This run uses the IHP SG13G2 PDK with a modified .lib file. The gates' delay, capacitance and power values were changed, so the results differ from those of the original IHP SG13G2. The other PDK files (.lef, .gds, wire RC) are unchanged.

## src/rtl/hex_disp_pkg.sv

```systemverilog
// hex_disp_pkg: shared constants, glyph table and encodings for the hex display controller.
package hex_disp_pkg;
    localparam logic [6:0] SEG_BLANK = 7'h7F;
    localparam logic [6:0] GLYPH_0 = 7'h40;
    localparam logic [6:0] GLYPH_1 = 7'h79;
    localparam logic [6:0] GLYPH_2 = 7'h24;
    localparam logic [6:0] GLYPH_3 = 7'h30;
    localparam logic [6:0] GLYPH_4 = 7'h19;
    localparam logic [6:0] GLYPH_5 = 7'h12;
    localparam logic [6:0] GLYPH_6 = 7'h02;
    localparam logic [6:0] GLYPH_7 = 7'h78;
    localparam logic [6:0] GLYPH_8 = 7'h00;
    localparam logic [6:0] GLYPH_9 = 7'h10;
    localparam logic [6:0] GLYPH_A = 7'h08;
    localparam logic [6:0] GLYPH_B = 7'h03;
    localparam logic [6:0] GLYPH_C = 7'h46;
    localparam logic [6:0] GLYPH_D = 7'h21;
    localparam logic [6:0] GLYPH_E = 7'h06;
    localparam logic [6:0] GLYPH_F = 7'h0E;
    // Entry n is the glyph for nibble n.
    localparam logic [15:0][6:0] GLYPHS = {
        GLYPH_F, GLYPH_E, GLYPH_D, GLYPH_C, GLYPH_B, GLYPH_A, GLYPH_9, GLYPH_8,
        GLYPH_7, GLYPH_6, GLYPH_5, GLYPH_4, GLYPH_3, GLYPH_2, GLYPH_1, GLYPH_0
    };
    typedef enum logic {IDLE, SCAN} state_e;
    typedef enum logic [1:0] {SEL_NONE, SEL_A, SEL_B} req_sel_e;
endpackage

```

## src/rtl/hex_display_ctrl_if.sv

```systemverilog
// hex_display_ctrl_if: requester handshakes, display controls and HEX outputs.
interface hex_display_ctrl_if;
    logic        A_REQ;
    logic [15:0] A_DATA;
    logic        A_ACK;
    logic        B_REQ;
    logic [15:0] B_DATA;
    logic        B_ACK;
    logic        BLANK_LZ;
    logic [3:0]  BLINK_MASK;
    logic [6:0]  HEX0;
    logic [6:0]  HEX1;
    logic [6:0]  HEX2;
    logic [6:0]  HEX3;
    logic        BUSY;
    modport master (
        output A_REQ, A_DATA, B_REQ, B_DATA, BLANK_LZ, BLINK_MASK,
        input  A_ACK, B_ACK, HEX0, HEX1, HEX2, HEX3, BUSY
    );
    modport slave (
        input  A_REQ, A_DATA, B_REQ, B_DATA, BLANK_LZ, BLINK_MASK,
        output A_ACK, B_ACK, HEX0, HEX1, HEX2, HEX3, BUSY
    );
endinterface

```

## src/rtl/hex_seg_decode.sv

```systemverilog
// hex_seg_decode: nibble to active-low gfedcba seven-segment glyph.
module hex_seg_decode
    import hex_disp_pkg::*;
(
    input  logic [3:0] nib_i,
    output logic [6:0] seg_o
);
    assign seg_o = GLYPHS[nib_i];
endmodule

```

## src/rtl/hex_display_ctrl.sv

```systemverilog
// hex_display_ctrl: round-robin arbitration of two requesters, one-digit-per-cycle
// scan through a shared decoder, leading-zero blanking and per-digit blinking.
module hex_display_ctrl
    import hex_disp_pkg::*;
#(
    parameter int unsigned BLINK_DIV = 25_000_000
) (
    input logic               CLK,
    input logic               RESETN,
    hex_display_ctrl_if.slave bus
);
    localparam int CW = $clog2(BLINK_DIV);
    state_e          state_q, state_d;
    req_sel_e        sel;
    logic [1:0]      dig_q, dig_d;
    logic [15:0]     val_q, val_d;
    logic            lz_q, lz_d, fav_b_q, fav_b_d, a_ack_q, b_ack_q;
    logic [3:0][6:0] seg_q, seg_d, hex_q, hex_d;
    logic [CW-1:0]   cnt_q, cnt_d;
    logic            phase_q, phase_d, wrap, blank;
    logic [6:0]      glyph;

    hex_seg_decode u_dec (.nib_i(val_q[{dig_q, 2'b00} +: 4]), .seg_o(glyph));

    always_comb begin
        sel = (state_q != IDLE) ? SEL_NONE
            : (bus.A_REQ && (!bus.B_REQ || !fav_b_q)) ? SEL_A
            : bus.B_REQ ? SEL_B : SEL_NONE;
        // A digit is blanked only if it and every more significant nibble are zero.
        blank = lz_q && dig_q != 2'd0 && (val_q >> {dig_q, 2'b00}) == 16'h0;
        state_d = state_q;
        dig_d = dig_q;
        val_d = val_q;
        lz_d = lz_q;
        fav_b_d = fav_b_q;
        seg_d = seg_q;
        if (state_q == IDLE && (sel != SEL_NONE || bus.BLANK_LZ != lz_q)) begin
            if (sel != SEL_NONE) begin
                val_d = (sel == SEL_A) ? bus.A_DATA : bus.B_DATA;
                fav_b_d = (bus.A_REQ && bus.B_REQ) ? (sel == SEL_A) : fav_b_q;
            end
            lz_d = bus.BLANK_LZ;
            dig_d = 2'd0;
            state_d = SCAN;
        end else if (state_q == SCAN) begin
            seg_d[dig_q] = blank ? SEG_BLANK : glyph;
            dig_d = dig_q + 2'd1;
            state_d = (dig_q == 2'd3) ? IDLE : SCAN;
        end
        wrap = cnt_q == CW'(BLINK_DIV - 1);
        cnt_d = wrap ? '0 : cnt_q + CW'(1);
        phase_d = phase_q ^ wrap;
        for (int d = 0; d < 4; d++)
            hex_d[d] = (phase_q && bus.BLINK_MASK[d]) ? SEG_BLANK : seg_q[d];
    end

    always_ff @(posedge CLK) begin
        if (!RESETN) begin
            state_q <= SCAN;
            dig_q <= 2'd0;
            val_q <= 16'h0000;
            lz_q <= 1'b0;
            fav_b_q <= 1'b0;
            a_ack_q <= 1'b0;
            b_ack_q <= 1'b0;
            seg_q <= {4{SEG_BLANK}};
            hex_q <= {4{SEG_BLANK}};
            cnt_q <= '0;
            phase_q <= 1'b0;
        end else begin
            state_q <= state_d;
            dig_q <= dig_d;
            val_q <= val_d;
            lz_q <= lz_d;
            fav_b_q <= fav_b_d;
            a_ack_q <= sel == SEL_A;
            b_ack_q <= sel == SEL_B;
            seg_q <= seg_d;
            hex_q <= hex_d;
            cnt_q <= cnt_d;
            phase_q <= phase_d;
        end
    end

    assign bus.A_ACK = a_ack_q;
    assign bus.B_ACK = b_ack_q;
    assign bus.HEX0 = hex_q[0];
    assign bus.HEX1 = hex_q[1];
    assign bus.HEX2 = hex_q[2];
    assign bus.HEX3 = hex_q[3];
    assign bus.BUSY = state_q != IDLE;
endmodule

```

## src/flat_wrapper.sv

```systemverilog
// flat-port wrapper written by rule: the top's interface ports become plain ports
module hex_display_ctrl_flat import hex_disp_pkg::*;
#(
    parameter int unsigned BLINK_DIV = 25_000_000
)
  (CLK, RESETN, bus_A_REQ, bus_A_DATA, bus_B_REQ, bus_B_DATA, bus_BLANK_LZ, bus_BLINK_MASK, bus_A_ACK, bus_B_ACK, bus_HEX0, bus_HEX1, bus_HEX2, bus_HEX3, bus_BUSY);
  hex_display_ctrl_if bus_i ();
  input logic CLK;
  input logic RESETN;
  input wire logic [$bits(bus_i.A_REQ)-1:0] bus_A_REQ;
  input wire logic [$bits(bus_i.A_DATA)-1:0] bus_A_DATA;
  input wire logic [$bits(bus_i.B_REQ)-1:0] bus_B_REQ;
  input wire logic [$bits(bus_i.B_DATA)-1:0] bus_B_DATA;
  input wire logic [$bits(bus_i.BLANK_LZ)-1:0] bus_BLANK_LZ;
  input wire logic [$bits(bus_i.BLINK_MASK)-1:0] bus_BLINK_MASK;
  output wire logic [$bits(bus_i.A_ACK)-1:0] bus_A_ACK;
  output wire logic [$bits(bus_i.B_ACK)-1:0] bus_B_ACK;
  output wire logic [$bits(bus_i.HEX0)-1:0] bus_HEX0;
  output wire logic [$bits(bus_i.HEX1)-1:0] bus_HEX1;
  output wire logic [$bits(bus_i.HEX2)-1:0] bus_HEX2;
  output wire logic [$bits(bus_i.HEX3)-1:0] bus_HEX3;
  output wire logic [$bits(bus_i.BUSY)-1:0] bus_BUSY;
  assign bus_i.A_REQ = bus_A_REQ;
  assign bus_i.A_DATA = bus_A_DATA;
  assign bus_i.B_REQ = bus_B_REQ;
  assign bus_i.B_DATA = bus_B_DATA;
  assign bus_i.BLANK_LZ = bus_BLANK_LZ;
  assign bus_i.BLINK_MASK = bus_BLINK_MASK;
  assign bus_A_ACK = bus_i.A_ACK;
  assign bus_B_ACK = bus_i.B_ACK;
  assign bus_HEX0 = bus_i.HEX0;
  assign bus_HEX1 = bus_i.HEX1;
  assign bus_HEX2 = bus_i.HEX2;
  assign bus_HEX3 = bus_i.HEX3;
  assign bus_BUSY = bus_i.BUSY;
  hex_display_ctrl #(.BLINK_DIV(BLINK_DIV)) u_core (.CLK(CLK), .RESETN(RESETN), .bus(bus_i));
endmodule
```

## config.mk

```make
export PLATFORM = ihp-sg13g2
export DESIGN_NAME = hex_display_ctrl_flat
export DESIGN_NICKNAME = d
export VERILOG_FILES = /design/src/rtl/hex_disp_pkg.sv /design/src/rtl/hex_display_ctrl_if.sv /design/src/rtl/hex_seg_decode.sv /design/src/rtl/hex_display_ctrl.sv /design/src/flat_wrapper.sv
export SDC_FILE = /design/constraint.sdc
export NUM_CORES = 1
export LEC_CHECK = 0
export ABC_AREA = 1
export BUFFER_PORTS_ARGS = -buffer_cell sg13g2_buf_2
export CELL_PAD_IN_SITES_DETAIL_PLACEMENT = 0
export CELL_PAD_IN_SITES_GLOBAL_PLACEMENT = 2
export CORE_ASPECT_RATIO = 1.75
export CORE_MARGIN = 25
export CORE_UTILIZATION = 37
export DETAILED_ROUTE_END_ITERATION = 16
export GPL_TIMING_DRIVEN = 0
export HOLD_SLACK_MARGIN = 0.1
export LIB_FILES = /design/modified/sg13g2_stdcell_typ_1p20V_25C.lib
export PLACE_DENSITY = 0.84
export SETUP_SLACK_MARGIN = 0.02
export SYNTH_ARGS = -nofsm -noshare
export SYNTH_HDL_FRONTEND = slang
export SYNTH_SLANG_ARGS = --single-unit
```

## constraint.sdc

```tcl
create_clock -name CLK -period 1.9 [get_ports CLK]
set_input_delay 0 -clock CLK [delete_from_list [all_inputs] [get_ports CLK]]
set_output_delay 0 -clock CLK [all_outputs]
set_load 0.1 [all_outputs]
```

## ihp-sg13g2_excerpts/config.mk

```make
# Excerpt of ihp-sg13g2/config.mk
# The design's config.mk overrides what is set with ?=.
export DONT_USE_CELLS += \
sg13g2_lgcp_1 \
sg13g2_sighold \
sg13g2_slgcp_1 \
sg13g2_dfrbp_2
export MIN_ROUTING_LAYER    ?= Metal2
export MAX_ROUTING_LAYER    ?= Metal5
```

## ihp-sg13g2_excerpts/tech.lef

```lef
# Excerpt of ihp-sg13g2/lef/sg13g2_tech.lef
LAYER Metal2
  TYPE ROUTING ;
  DIRECTION VERTICAL ;
  PITCH 0.48 ;
  WIDTH 0.20 ;
END Metal2
LAYER Metal3
  TYPE ROUTING ;
  DIRECTION HORIZONTAL ;
  PITCH 0.42 ;
  WIDTH 0.20 ;
END Metal3
LAYER Metal4
  TYPE ROUTING ;
  DIRECTION VERTICAL ;
  PITCH 0.48 ;
  WIDTH 0.20 ;
END Metal4
LAYER Metal5
  TYPE ROUTING ;
  DIRECTION HORIZONTAL ;
  PITCH 0.42 ;
  WIDTH 0.20 ;
END Metal5
# Excerpt of ihp-sg13g2/lef/sg13g2_stdcell.lef
SITE CoreSite
  CLASS CORE ;
  SIZE 0.48 BY 3.78 ;
END CoreSite
```

## ihp-sg13g2_excerpts/setRC.tcl

```tcl
# Excerpt of ihp-sg13g2/setRC.tcl
# Resistance in kohm and capacitance in pF, per um of wire. Final timing uses extracted values instead.
set_layer_rc -layer Metal2 -resistance 2.53519E-03 -capacitance 1.69121E-04
set_layer_rc -layer Metal3 -resistance 1.54329E-03 -capacitance 1.82832E-04
set_layer_rc -layer Metal4 -resistance 6.31424E-04 -capacitance 1.66454E-04
set_layer_rc -layer Metal5 -resistance 6.84051E-04 -capacitance 8.57431E-05
set_wire_rc -signal -resistance 2.07259E-03 -capacitance 1.73072E-04
set_wire_rc -clock -resistance 2.48603E-03 -capacitance 1.44812E-04
```

## ihp-sg13g2_excerpts/modified/cells.lib

```liberty
/* Modified .lib (not the original IHP SG13G2 values) */
/* An excerpt, not the whole library; the values are the modified ones that the flow read. Cells:
   for some kinds of gate, the type with the most total area after synthesis. Some cells of the
   worst setup path after synthesis are included. Some of that path's arcs have their delay table,
   with only the index points near the path's slews and loads. Where several tables fit an arc's
   edges, the slowest sets its delay; tables that set no delay on this path are left out. Further
   tables are examples, with their first few index points only. Everything else is left out. */
/* /design/modified/sg13g2_stdcell_typ_1p20V_25C.lib (modified) */
library (sg13g2_stdcell_typ_1p20V_25C) {
  delay_model : table_lookup;
  capacitive_load_unit (1,pf);
  leakage_power_unit : "1pW";
  time_unit : "1ns";
  voltage_unit : "1V";
  input_threshold_pct_fall : 50;
  input_threshold_pct_rise : 50;
  nom_voltage : 1.2;
  output_threshold_pct_fall : 50;
  output_threshold_pct_rise : 50;
  slew_lower_threshold_pct_fall : 20;
  slew_lower_threshold_pct_rise : 20;
  slew_upper_threshold_pct_fall : 80;
  slew_upper_threshold_pct_rise : 80;
  power_lut_template (POWER_7x7ds1) {
    variable_1 : input_transition_time;
    variable_2 : total_output_net_capacitance;
  }
  lu_table_template (TIMING_DELAY_7x7ds1) {
    variable_1 : input_net_transition;
    variable_2 : total_output_net_capacitance;
  }
  power_lut_template (passive_POWER_7x1ds1) {
    variable_1 : input_transition_time;
  }
  cell (sg13g2_a22oi_1) {
    area : 10.8486;
    cell_leakage_power : 86.0963;
    pin (Y) {
      direction : "output";
      function : "!((A1*A2)+(B1*B2))";
      timing () {
        related_pin : "A2";
        timing_sense : negative_unate;
        timing_type : combinational;
        when : "(A1 * B1)";
        cell_fall (TIMING_DELAY_7x7ds1) {
          index_1 ("0.0186, 0.0966, 0.174");
          index_2 ("0.001, 0.0234");
          values ( \
            "0.0478985, 0.141918", \
            "0.0777854, 0.178877", \
            "0.0981181, 0.211211" \
          );
        }
      }
    }
    pin (A1) {
      direction : "input";
      capacitance : 0.00251392;
      rise_capacitance : 0.00249526;
      fall_capacitance : 0.00253259;
    }
    pin (A2) {
      direction : "input";
      capacitance : 0.00250751;
      rise_capacitance : 0.00254912;
      fall_capacitance : 0.00246591;
    }
    pin (B1) {
      direction : "input";
      capacitance : 0.00246067;
      rise_capacitance : 0.00257179;
      fall_capacitance : 0.00234957;
    }
    pin (B2) {
      direction : "input";
      capacitance : 0.00244247;
      rise_capacitance : 0.00249382;
      fall_capacitance : 0.00239112;
    }
  }
  cell (sg13g2_and2_1) {
    area : 9.072;
    cell_leakage_power : 71.5572;
    pin (X) {
      direction : "output";
      function : "(A*B)";
      timing () {
        related_pin : "A";
        timing_sense : positive_unate;
        timing_type : combinational;
        cell_rise (TIMING_DELAY_7x7ds1) {
          index_1 ("0.0186, 0.0966, 0.174");
          index_2 ("0.001, 0.0234, 0.039");
          values ( \
            "0.0543639, 0.110767, 0.146604", \
            "0.0807595, 0.137961, 0.173735", \
            "0.098081, 0.15596, 0.191919" \
          );
        }
      }
    }
    pin (A) {
      direction : "input";
      capacitance : 0.00236458;
      rise_capacitance : 0.00236626;
      fall_capacitance : 0.00236289;
    }
    pin (B) {
      direction : "input";
      capacitance : 0.00235859;
      rise_capacitance : 0.00240823;
      fall_capacitance : 0.00230895;
    }
  }
  cell (sg13g2_buf_1) {
    area : 7.2576;
    cell_leakage_power : 72.8092;
    pin (X) {
      direction : "output";
      function : "A";
      timing () {
        related_pin : "A";
        timing_sense : positive_unate;
        timing_type : combinational;
        cell_rise (TIMING_DELAY_7x7ds1) {
          index_1 ("0.0966, 0.174, 0.3294, 0.6408");
          index_2 ("0.001, 0.0234, 0.039");
          values ( \
            "0.122802, 0.220857, 0.285455", \
            "0.153606, 0.252753, 0.317228", \
            "0.196704, 0.300002, 0.364355", \
            "0.254643, 0.368532, 0.432333" \
          );
        }
        cell_fall (TIMING_DELAY_7x7ds1) {
          index_1 ("0.0186, 0.0966, 0.174");
          index_2 ("0.001, 0.0234");
          values ( \
            "0.0779935, 0.159679", \
            "0.126512, 0.210361", \
            "0.156023, 0.241927" \
          );
        }
      }
    }
    pin (A) {
      direction : "input";
      capacitance : 0.00183335;
      rise_capacitance : 0.00185711;
      fall_capacitance : 0.00180958;
    }
  }
  cell (sg13g2_dfrbpq_1) {
    area : 48.9888;
    cell_leakage_power : 290.994;
    pin (Q) {
      direction : "output";
      function : "IQ";
      timing () {
        related_pin : "CLK";
        timing_sense : non_unate;
        timing_type : rising_edge;
        cell_rise (TIMING_DELAY_7x7ds1) {
          index_1 ("0.0186, 0.0966");
          index_2 ("0.039, 0.0648, 0.108");
          values ( \
            "0.294008, 0.373784, 0.506475", \
            "0.336479, 0.415857, 0.548636" \
          );
        }
      }
    }
    pin (CLK) {
      direction : "input";
      capacitance : 0.00279738;
      rise_capacitance : 0.00299904;
      fall_capacitance : 0.0025621;
      internal_power () {
        rise_power (passive_POWER_7x1ds1) {
          index_1 ("0.0186, 0.0966, 0.174");
          values ( \
            "0.00905838, 0.00874161, 0.00876326" \
          );
        }
      }
    }
    pin (D) {
      direction : "input";
      capacitance : 0.00143382;
      rise_capacitance : 0.00142363;
      fall_capacitance : 0.00144402;
    }
    pin (RESET_B) {
      direction : "input";
      capacitance : 0.00513753;
      rise_capacitance : 0.00514756;
      fall_capacitance : 0.00512916;
    }
    ff (IQ,IQN) {
      clear : "RESET_B'";
      clocked_on : "CLK";
      next_state : "D";
    }
  }
  cell (sg13g2_inv_1) {
    area : 5.4432;
    cell_leakage_power : 44.1022;
    pin (Y) {
      direction : "output";
      function : "!(A)";
      timing () {
        related_pin : "A";
        timing_sense : negative_unate;
        timing_type : combinational;
        cell_rise (TIMING_DELAY_7x7ds1) {
          index_1 ("0.0186, 0.0966");
          index_2 ("0.001, 0.0234");
          values ( \
            "0.0193308, 0.0798031", \
            "0.0374434, 0.119736" \
          );
        }
      }
      internal_power () {
        related_pin : "A";
        rise_power (POWER_7x7ds1) {
          index_1 ("0.0186, 0.0966, 0.174");
          index_2 ("0.001, 0.0234, 0.039");
          values ( \
            "0.0012147, 0.00156202, 0.00155725", \
            "0.00121434, 0.00136868, 0.00143001", \
            "0.00136112, 0.00132412, 0.00136117" \
          );
        }
      }
    }
    pin (A) {
      direction : "input";
      capacitance : 0.00312552;
      rise_capacitance : 0.00318193;
      fall_capacitance : 0.00306912;
    }
  }
  cell (sg13g2_mux2_1) {
    area : 18.144;
    cell_leakage_power : 130.56;
    pin (X) {
      direction : "output";
      function : "(!S*A0)+(S*A1)";
      timing () {
        related_pin : "A0";
        timing_sense : positive_unate;
        timing_type : combinational;
        cell_rise (TIMING_DELAY_7x7ds1) {
          index_1 ("0.0186, 0.0966, 0.174");
          index_2 ("0.001, 0.0234, 0.039");
          values ( \
            "0.0637652, 0.120764, 0.156591", \
            "0.0924288, 0.149696, 0.185601", \
            "0.111934, 0.169922, 0.205943" \
          );
        }
      }
    }
    pin (A0) {
      direction : "input";
      capacitance : 0.00241908;
      rise_capacitance : 0.00245602;
      fall_capacitance : 0.00238213;
    }
    pin (A1) {
      direction : "input";
      capacitance : 0.00250961;
      rise_capacitance : 0.0025464;
      fall_capacitance : 0.00247282;
    }
    pin (S) {
      direction : "input";
      capacitance : 0.00439377;
      rise_capacitance : 0.00443403;
      fall_capacitance : 0.00435351;
    }
  }
  cell (sg13g2_nand2_1) {
    area : 7.2576;
    cell_leakage_power : 56.0595;
    pin (Y) {
      direction : "output";
      function : "!(A*B)";
      timing () {
        related_pin : "A";
        timing_sense : negative_unate;
        timing_type : combinational;
        cell_rise (TIMING_DELAY_7x7ds1) {
          index_1 ("0.0186, 0.0966, 0.174");
          index_2 ("0.001, 0.0234");
          values ( \
            "0.029079, 0.111181", \
            "0.0559432, 0.165777", \
            "0.0693495, 0.209034" \
          );
        }
      }
    }
    pin (A) {
      direction : "input";
      capacitance : 0.0024819;
      rise_capacitance : 0.00251777;
      fall_capacitance : 0.00244603;
    }
    pin (B) {
      direction : "input";
      capacitance : 0.00256118;
      rise_capacitance : 0.00266259;
      fall_capacitance : 0.00245977;
    }
  }
  cell (sg13g2_nor2_1) {
    area : 7.2576;
    cell_leakage_power : 47.2664;
    pin (Y) {
      direction : "output";
      function : "!(A+B)";
      timing () {
        related_pin : "B";
        timing_sense : negative_unate;
        timing_type : combinational;
        cell_rise (TIMING_DELAY_7x7ds1) {
          index_1 ("0.0186, 0.0966, 0.174");
          index_2 ("0.001, 0.0234");
          values ( \
            "0.0343804, 0.162847", \
            "0.0565688, 0.197092", \
            "0.068554, 0.229356" \
          );
        }
      }
      internal_power () {
        related_pin : "B";
        rise_power (POWER_7x7ds1) {
          index_1 ("0.0186, 0.0966");
          index_2 ("0.001, 0.0234");
          values ( \
            "0.00182498, 0.00216632", \
            "0.00175682, 0.00195938" \
          );
        }
      }
    }
    pin (A) {
      direction : "input";
      capacitance : 0.00270621;
      rise_capacitance : 0.00268084;
      fall_capacitance : 0.00273157;
    }
    pin (B) {
      direction : "input";
      capacitance : 0.00259796;
      rise_capacitance : 0.00266357;
      fall_capacitance : 0.00253235;
    }
  }
  cell (sg13g2_nor3_1) {
    area : 9.072;
    pin (Y) {
      direction : "output";
      function : "!(A+B+C)";
      timing () {
        related_pin : "A";
        timing_sense : negative_unate;
        timing_type : combinational;
        cell_fall (TIMING_DELAY_7x7ds1) {
          index_1 ("0.0966, 0.174");
          index_2 ("0.001, 0.0234, 0.039");
          values ( \
            "0.0572355, 0.121903, 0.156637", \
            "0.0751572, 0.156931, 0.197252" \
          );
        }
      }
    }
    pin (A) {
      direction : "input";
      capacitance : 0.00267977;
      rise_capacitance : 0.00264342;
      fall_capacitance : 0.00271612;
    }
    pin (B) {
      direction : "input";
      capacitance : 0.00268981;
      rise_capacitance : 0.00268126;
      fall_capacitance : 0.00269837;
    }
    pin (C) {
      direction : "input";
      capacitance : 0.0025799;
      rise_capacitance : 0.0026488;
      fall_capacitance : 0.00251099;
    }
  }
  cell (sg13g2_o21ai_1) {
    area : 9.072;
    cell_leakage_power : 69.652;
    pin (Y) {
      direction : "output";
      function : "!((A1+A2)*B1)";
      timing () {
        related_pin : "A1";
        timing_sense : negative_unate;
        timing_type : combinational;
        cell_rise (TIMING_DELAY_7x7ds1) {
          index_1 ("0.0186, 0.0966, 0.174");
          index_2 ("0.001, 0.0234");
          values ( \
            "0.0888992, 0.297424", \
            "0.126813, 0.340523", \
            "0.151466, 0.377407" \
          );
        }
      }
    }
    pin (A1) {
      direction : "input";
      capacitance : 0.00320297;
      rise_capacitance : 0.00329097;
      fall_capacitance : 0.00311497;
    }
    pin (A2) {
      direction : "input";
      capacitance : 0.00317357;
      rise_capacitance : 0.00335116;
      fall_capacitance : 0.00299598;
    }
    pin (B1) {
      direction : "input";
      capacitance : 0.00304915;
      rise_capacitance : 0.00313464;
      fall_capacitance : 0.00296366;
    }
  }
  cell (sg13g2_tiehi) {
    area : 7.2576;
    cell_leakage_power : 38.3236;
    pin (L_HI) {
      direction : "output";
      function : "1";
    }
  }
  cell (sg13g2_xnor2_1) {
    area : 14.5152;
    cell_leakage_power : 120.756;
    pin (Y) {
      direction : "output";
      function : "!(A^B)";
      timing () {
        related_pin : "A";
        timing_sense : non_unate;
        timing_type : combinational;
        cell_rise (TIMING_DELAY_7x7ds1) {
          index_1 ("0.0186, 0.0966, 0.174");
          index_2 ("0.001, 0.0234");
          values ( \
            "0.0565719, 0.193872", \
            "0.0852153, 0.227326", \
            "0.103009, 0.256222" \
          );
        }
      }
    }
    pin (A) {
      direction : "input";
      capacitance : 0.00460987;
      rise_capacitance : 0.00463708;
      fall_capacitance : 0.00458265;
    }
    pin (B) {
      direction : "input";
      capacitance : 0.00417241;
      rise_capacitance : 0.00418988;
      fall_capacitance : 0.00415495;
    }
  }
}
```

Results with the modified .lib:
=== Word-level counts from Yosys, hierarchy flattened ===
Memories as Yosys holds them, arrays and structs flattened.
Index checks and enable logic that the tools add are counted.

* Magnitude comparators: 3
* Muxes and demuxes: 11
* Bitwise gates (word level): 4
* Equal/unequal tests: 5
* Add/sub/neg operators: 2
* Reduce and logical (&&, ||, !) cells: 26
* Shift operators: 2

{| class="wikitable"
|+ Operators by type and width
! kind !! count
|-
| $bwmux 28 || 1
|-
| $add 25x1->25 const B || 1
|-
| $eq 25x25->1 const B || 1
|-
| $mux 7 || 3
|-
| $logic_not 16->1 || 1
|-
| $mux 16 || 1
|-
| $shiftx 16x5->4 || 1
|-
| $shr 16x4->16 || 1
|-
| $demux 7 s2 || 1
|-
| $reduce_or 2->1 || 6
|-
| $logic_and 1x1->1 || 10
|-
| $mux 2 || 3
|-
| $lt 4x5->1 const B || 1
|-
| $eq 2x2->1 const B || 2
|-
| $reduce_and 2->1 || 2
|-
| $reduce_bool 2->1 || 2
|-
| $lt 2x3->1 const B || 1
|-
| $not 1->1 || 3
|-
| $reduce_and 3->1 || 1
|-
| $add 2x1->2 const B || 1
|-
| $eq 2x1->1 const B || 1
|-
| $ge 2x1->1 const B || 1
|-
| $logic_not 1->1 || 2
|-
| $logic_or 1x1->1 || 2
|-
| 3 further kinds || 4
|}

* Memory bits (read-only): 112
* Bits of input ports: 41
* Memories kept: 1
* Output and inout bits: 31
* Register bits after elaboration: 105

{| class="wikitable"
|+ Memory list
! name !! words !! bits a word !! rd ports !! clocked after Yosys merged registers in !! write ports !! line !! RTL
|-
| (no name shown) || 16 || 7 || 1 || 0 || 0 || hex_seg_decode.sv:8 || <nowiki>assign seg_o = GLYPHS[nib_i];</nowiki>
|}

=== Logic depth before layout (Yosys ltp) ===
* Depth after elaboration: 10
* Gate-level depth with buffers: 16
* Mapped depth without buffers: 15

=== Hierarchy ===
From an unflattened synthesis, not the netlist that was laid out.

* Cells, all modules: 607
* Area, all modules: 9,236.5 µm²

{| class="wikitable"
|+ By module, submodules not included
! module !! area an instance (µm²) !! sequential area each (µm²) !! cells an instance !! instances
|-
| hex_display_ctrl || 8,899.0 || 5,143.8 || 570 || 1
|-
| hex_seg_decode || 337.5 || 0.0 || 37 || 1
|}

=== Worst setup path after synthesis ===
No wires, ideal clock.

* Path type: reg2reg
* From: register u_core.state_q, in the netlist u_core.bus.BUSY
* To: register u_core.val_q[10]
* Arrival time: 1.606 ns
* Stages on the path, launching flop included: 8
* Required time: 1.763 ns
* Buffers on the path: 3
* Slack: 0.157 ns
* Clock period less this slack: 1.743 ns
* Cells stage by stage: dfrbpq_1 -> buf_1 -> nor3_1 -> buf_1 -> nor2_1 -> buf_1 -> a22oi_1 -> nor2_1

* Cells in the longest elaborated chain, start to end: 5

{| class="wikitable"
|+ RTL lines
! element !! line !! RTL
|-
| start: declaration || hex_display_ctrl.sv:13 || <nowiki>state_e state_q, state_d;</nowiki>
|-
| start signal: assignment || hex_display_ctrl.sv:71 || <nowiki>state_q <= state_d;</nowiki>
|-
| $mux 2 || hex_display_ctrl.sv:26 || <nowiki>sel = (state_q != IDLE) ? SEL_NONE</nowiki>
|-
| $reduce_bool 2->1 || hex_display_ctrl.sv:37, hex_display_ctrl.sv:38 ||
|-
| $logic_or 1x1->1 || hex_display_ctrl.sv:37 || <nowiki>if (state_q == IDLE && (sel != SEL_NONE || bus.BLANK_LZ != lz_q)) begin</nowiki>
|-
| $logic_and 1x1->1 || hex_display_ctrl.sv:37 ||
|-
| $reduce_and 2->1 (no line) || -- ||
|-
| end signal: assignment || hex_display_ctrl.sv:73 || <nowiki>val_q <= val_d;</nowiki>
|-
| end: declaration || hex_display_ctrl.sv:16 || <nowiki>logic [15:0] val_q, val_d;</nowiki>
|}

Several ways; a longest one is shown, not always the timed one.
A chain may end at the register's enable or synchronous reset.

=== Worst setup path in the final report ===
* From: register u_core.cnt_q[1]
* To: register u_core.cnt_q[22]

* Cells in the longest elaborated chain, start to end: 2

{| class="wikitable"
|+ RTL lines
! element !! line !! RTL
|-
| start: declaration || hex_display_ctrl.sv:19 || <nowiki>logic [CW-1:0] cnt_q, cnt_d;</nowiki>
|-
| start signal: assignment || hex_display_ctrl.sv:80 || <nowiki>cnt_q <= cnt_d;</nowiki>
|-
| branches (longest 2 deep; another with $add 25x1->25) || -- ||
|}

Several ways; the timed one is not identified.

=== The excerpt's cells in the synthesized netlist ===
{| class="wikitable"
|+ Instances and area
! library cell !! count !! area of all instances (µm²)
|-
| dfrbpq_1 || 105 || 5,143.8
|-
| nor2_1 || 131 || 950.7
|-
| inv_1 || 105 || 571.5
|-
| nor3_1 || 58 || 526.2
|-
| nand2_1 || 52 || 377.4
|-
| a22oi_1 || 19 || 206.1
|-
| buf_1 || 16 || 116.1
|-
| and2_1 || 7 || 63.5
|-
| xnor2_1 || 3 || 43.5
|-
| mux2_1 || 2 || 36.3
|-
| o21ai_1 || 2 || 18.1
|-
| tiehi || 1 || 7.3
|-
| other types (15) || 82 || 910.8
|-
| all cells || 583 || 8,971.5
|}

=== Worst setup path after synthesis, arc by arc ===
No wires, ideal clock.

* Path type: reg2reg
* Clock arrival at the launching flip-flop: 0.0000 ns

{| class="wikitable"
|+ Arc by arc
! library cell !! arc !! edges !! slew at the input (ns) !! load capacitance (pF) !! cell delay (ns) !! arrival at the output (ns)
|-
| dfrbpq_1 || CLK to Q || rise to rise || 0.0000 || 0.1019 || 0.4776 || 0.4776
|-
| buf_1 || A to X || rise to rise || 0.4636 || 0.0189 || 0.3078 || 0.7853
|-
| nor3_1 || A to Y || rise to fall || 0.1370 || 0.0018 || 0.0692 || 0.8546
|-
| buf_1 || A to X || fall to fall || 0.0430 || 0.0198 || 0.1623 || 1.0169
|-
| nor2_1 || B to Y || fall to rise || 0.1029 || 0.0195 || 0.1748 || 1.1917
|-
| buf_1 || A to X || rise to rise || 0.1760 || 0.0255 || 0.2620 || 1.4537
|-
| a22oi_1 || A2 to Y || rise to fall || 0.1674 || 0.0025 || 0.1040 || 1.5578
|-
| nor2_1 || B to Y || fall to rise || 0.0584 || 0.0014 || 0.0483 || 1.6060
|}

* Arrival time: 1.6060 ns
* Required time: 1.7632 ns
* Slack: 0.1571 ns

Results with the modified .lib:
==> reports/summary.txt <==
Metal3 WL - 6580 µm
post-route clock period utilization - 95.4%
Post-Syn Area - 8970 µm²
via count - 4,219
PwrDens - 381 nW/µm²
drc violations - 0
DRT Metal2 WL - 10,600 µm
WP data required - 2.20 ns
Int Pwr - 3.63 mW
placed cell area - 10,500 µm²
max-fanout violation count - 1
Ant. Diodes - 0
min-delay worst type - reg2reg
Sw Pwr - 1.10 mW
post-synthesis sequential area ratio - 57.3%
CTS H-tree depth - 4
All-Layer GR Usage - 5.69%
Area growth syn-to-layout - 38.2%
worst slew pin tran - 0.447 ns
Slew HR - 82.2%
finished layout cell area - 12,400 µm²
Final ANT Viol Nets - 0
Cells after Synth - 583
clock share of power - 32.4%
gpl congestion - 0.524
failing checks - fanout limit
Routed WL - 17,500 µm
fin. max-slew vios - 0
Clock Pin Slew Worst Setup and Hold Paths - 0.05 ns
CP Capture Type - flop
Clock Skews - 0.00396 ns
clock tree buffer depth - 2
post-synth cell types - 27
crit-path max FO - 5
DIE WIDTH - 168 µm
TritonCTS clock tree - done
first-pass GRT wire length - 27,800 µm
VDD IR max - 4400 µV
die height - 256 µm
1st-iter DRT viols - 256
Comb power frac - 13.9%
grt total ovfl - 0
worst-skew pair later-pin latency - 0.43 ns
crit path launch type - flop
die footprint - 42,900 µm²
final net count - 904
PortBufs - 71
most common cell after layout, fill and taps aside - nor2_1
Yosys reg bits - 105
register share of total power - 53.7%
initial core utilization - 37.5%
number of setup violations in the final report - 0
Synth Flop Type - dfrbpq_1
Pre-antenna DRT Iters - 4
vias in the first global route - 4,373
worst hold slack - 0.292 ns
syn avg cell area - 15.4 µm²
Max Cap Violations - 0
WL/cell - 20.2 µm
leakage power - 511 nW
commonest cells after routing, fill and taps aside - nor2_1 (119), tiehi (105), dfrbpq_1 (103), inv_1 (102), buf_2 (82)
core area - 23,900 µm²
FP Rows - 54
Warnings, synthesis - 1
Routed Metal4 length - 340 µm
unrepaired setup endpoints after global routing - true
CP arrival - 2.11 ns
share of cells above drive strength 1 - 17.3%
Hold Violations, Final - 0
CTS sink count - 105
CP Class - reg2reg
Num CTS Buffers - 17
largest net degree at the start of global routing - 17
minimum clock period - 1.81 ns
initial antenna violation count - 0
run status - finished with violations
Tapcells - 0
fmax - 0.552 GHz
DPL Wire Length - 13,600 µm
via density per instance - 4.86
switching share of power - 23.3%
number of primary I/O pins - 72
CTS root buf - buf_8
[synth_stat cells, types with 3 or more instances]
master | count | area share, %
a21o_1 | 14 | 2.0
a21oi_1 | 18 | 1.8
a22oi_1 | 19 | 2.3
and2_1 | 7 | 0.71
buf_1 | 16 | 1.3
dfrbpq_1 | 105 | 57
inv_1 | 105 | 6.4
nand2_1 | 52 | 4.2
nand2_2 | 3 | 0.36
nand2b_1 | 14 | 1.4
nand3_1 | 6 | 0.61
nor2_1 | 131 | 11
nor2b_2 | 3 | 0.42
nor3_1 | 58 | 5.9
nor3_2 | 7 | 1.3
nor4_1 | 7 | 0.85
xnor2_1 | 3 | 0.49
[worst max-delay path, stage by stage, from the launching register on]
cell,delay [ns]
dfrbpq_1,0.22
nand2_2,0.08
nor3_2,0.11
nand3_1,0.17
nor3_2,0.11
nand3_1,0.18
nor3_2,0.13
nand3_1,0.17
buf_8,0.17
nor2_2,0.08
nand2_2,0.11
nor2b_2,0.08
nor2_2,0.04
nor2b_2,0.03
[kinds of logic after synthesis]
logic type             share of synthesized area [%]
AND/OR/NAND/NOR                                 26.8
buffers and inverters                           8.09
flip-flops                                      57.3
AO/OA/AOI/OAI                                   6.79
XOR/XNOR                                       0.485
multiplexers                                   0.404
other                                         0.0809
[worst paths after layout]
kind                                       from               end  slack (ns)  cells past startpoint
worst min-delay path            u_core.cnt_q[0]   u_core.cnt_q[0]        0.29                      1
worst min register to register  u_core.cnt_q[0]   u_core.cnt_q[0]        0.29                      1
worst max register to register  u_core.cnt_q[1]  u_core.cnt_q[22]        0.09                     13
worst max-delay path            u_core.cnt_q[1]  u_core.cnt_q[22]        0.09                     13
[flip-flops by register name, indices dropped and copies added, names as in the netlist]
name	flops
u_core.bus.HEX1	7
u_core.phase_q	1
u_core.bus.A_ACK	1
u_core.bus.HEX3	7
u_core.bus.HEX2	7
u_core.bus.BUSY	1
u_core.seg_q	28
u_core.lz_q	1
u_core.bus.B_ACK	1
u_core.fav_b_q	1
u_core.cnt_q	25
u_core.bus.HEX0	7
u_core.dig_q	2
u_core.val_q	16
[routing by layer]
| metal | track usage (%) | part of all wire, % |
|---|---|---|
| Metal4 | 0 | 1.9 |
| Metal2 | 16.0 | 60 |
| Metal5 | 0 | 0 |
| Metal3 | 7.68 | 38 |
[power groups by stage]
stage	clock (mW)	sequential (mW)	combinational [mW]
after floorplan	0	2.73	0.266
after global placement	0	2.57	0.567
after detailed placement	0	2.57	0.584
after CTS	1.58	2.54	0.638
after global routing	1.66	2.55	0.735
final	1.53	2.54	0.655
[cell type report]
| cell class | instances | area (µm²) |
|---|---|---|
| plain buffers | 17 | 145 |
| inverters | 105 | 577 |
| flip-flops and latches | 105 | 5150 |
| multi-input cells | 353 | 3180 |
| tie cells | 105 | 762 |
| clock buffers | 24 | 851 |
| repair buffers | 159 | 1730 |
| fillers | 1407 | 11500 |
[stage by stage]
step,power (mW),utilization [%],setup slack [ns],cells,TNS (ns)
3_5_place_dp,3.15,43.9,-0.270,774,-7.69
3_3_place_gp,3.13,43.4,-0.0592,758,-0.267
2_1_floorplan,2.99,-,0.157,687,0
6_report,4.73,51.9,0.0874,868,0
4_1_cts,4.76,50.9,0.0372,853,0
5_1_grt,4.94,51.9,-0.0465,868,-0.164
[timing repair]
item,4_1_cts,5_1_grt
endpoints found under the hold margin,57,0
hold buffers,41,0
pin swaps,8,14
setup buffers,14,17
setup endpoints to repair,47,57
resized for setup,17,26
(Power assumes the default switching activity.)
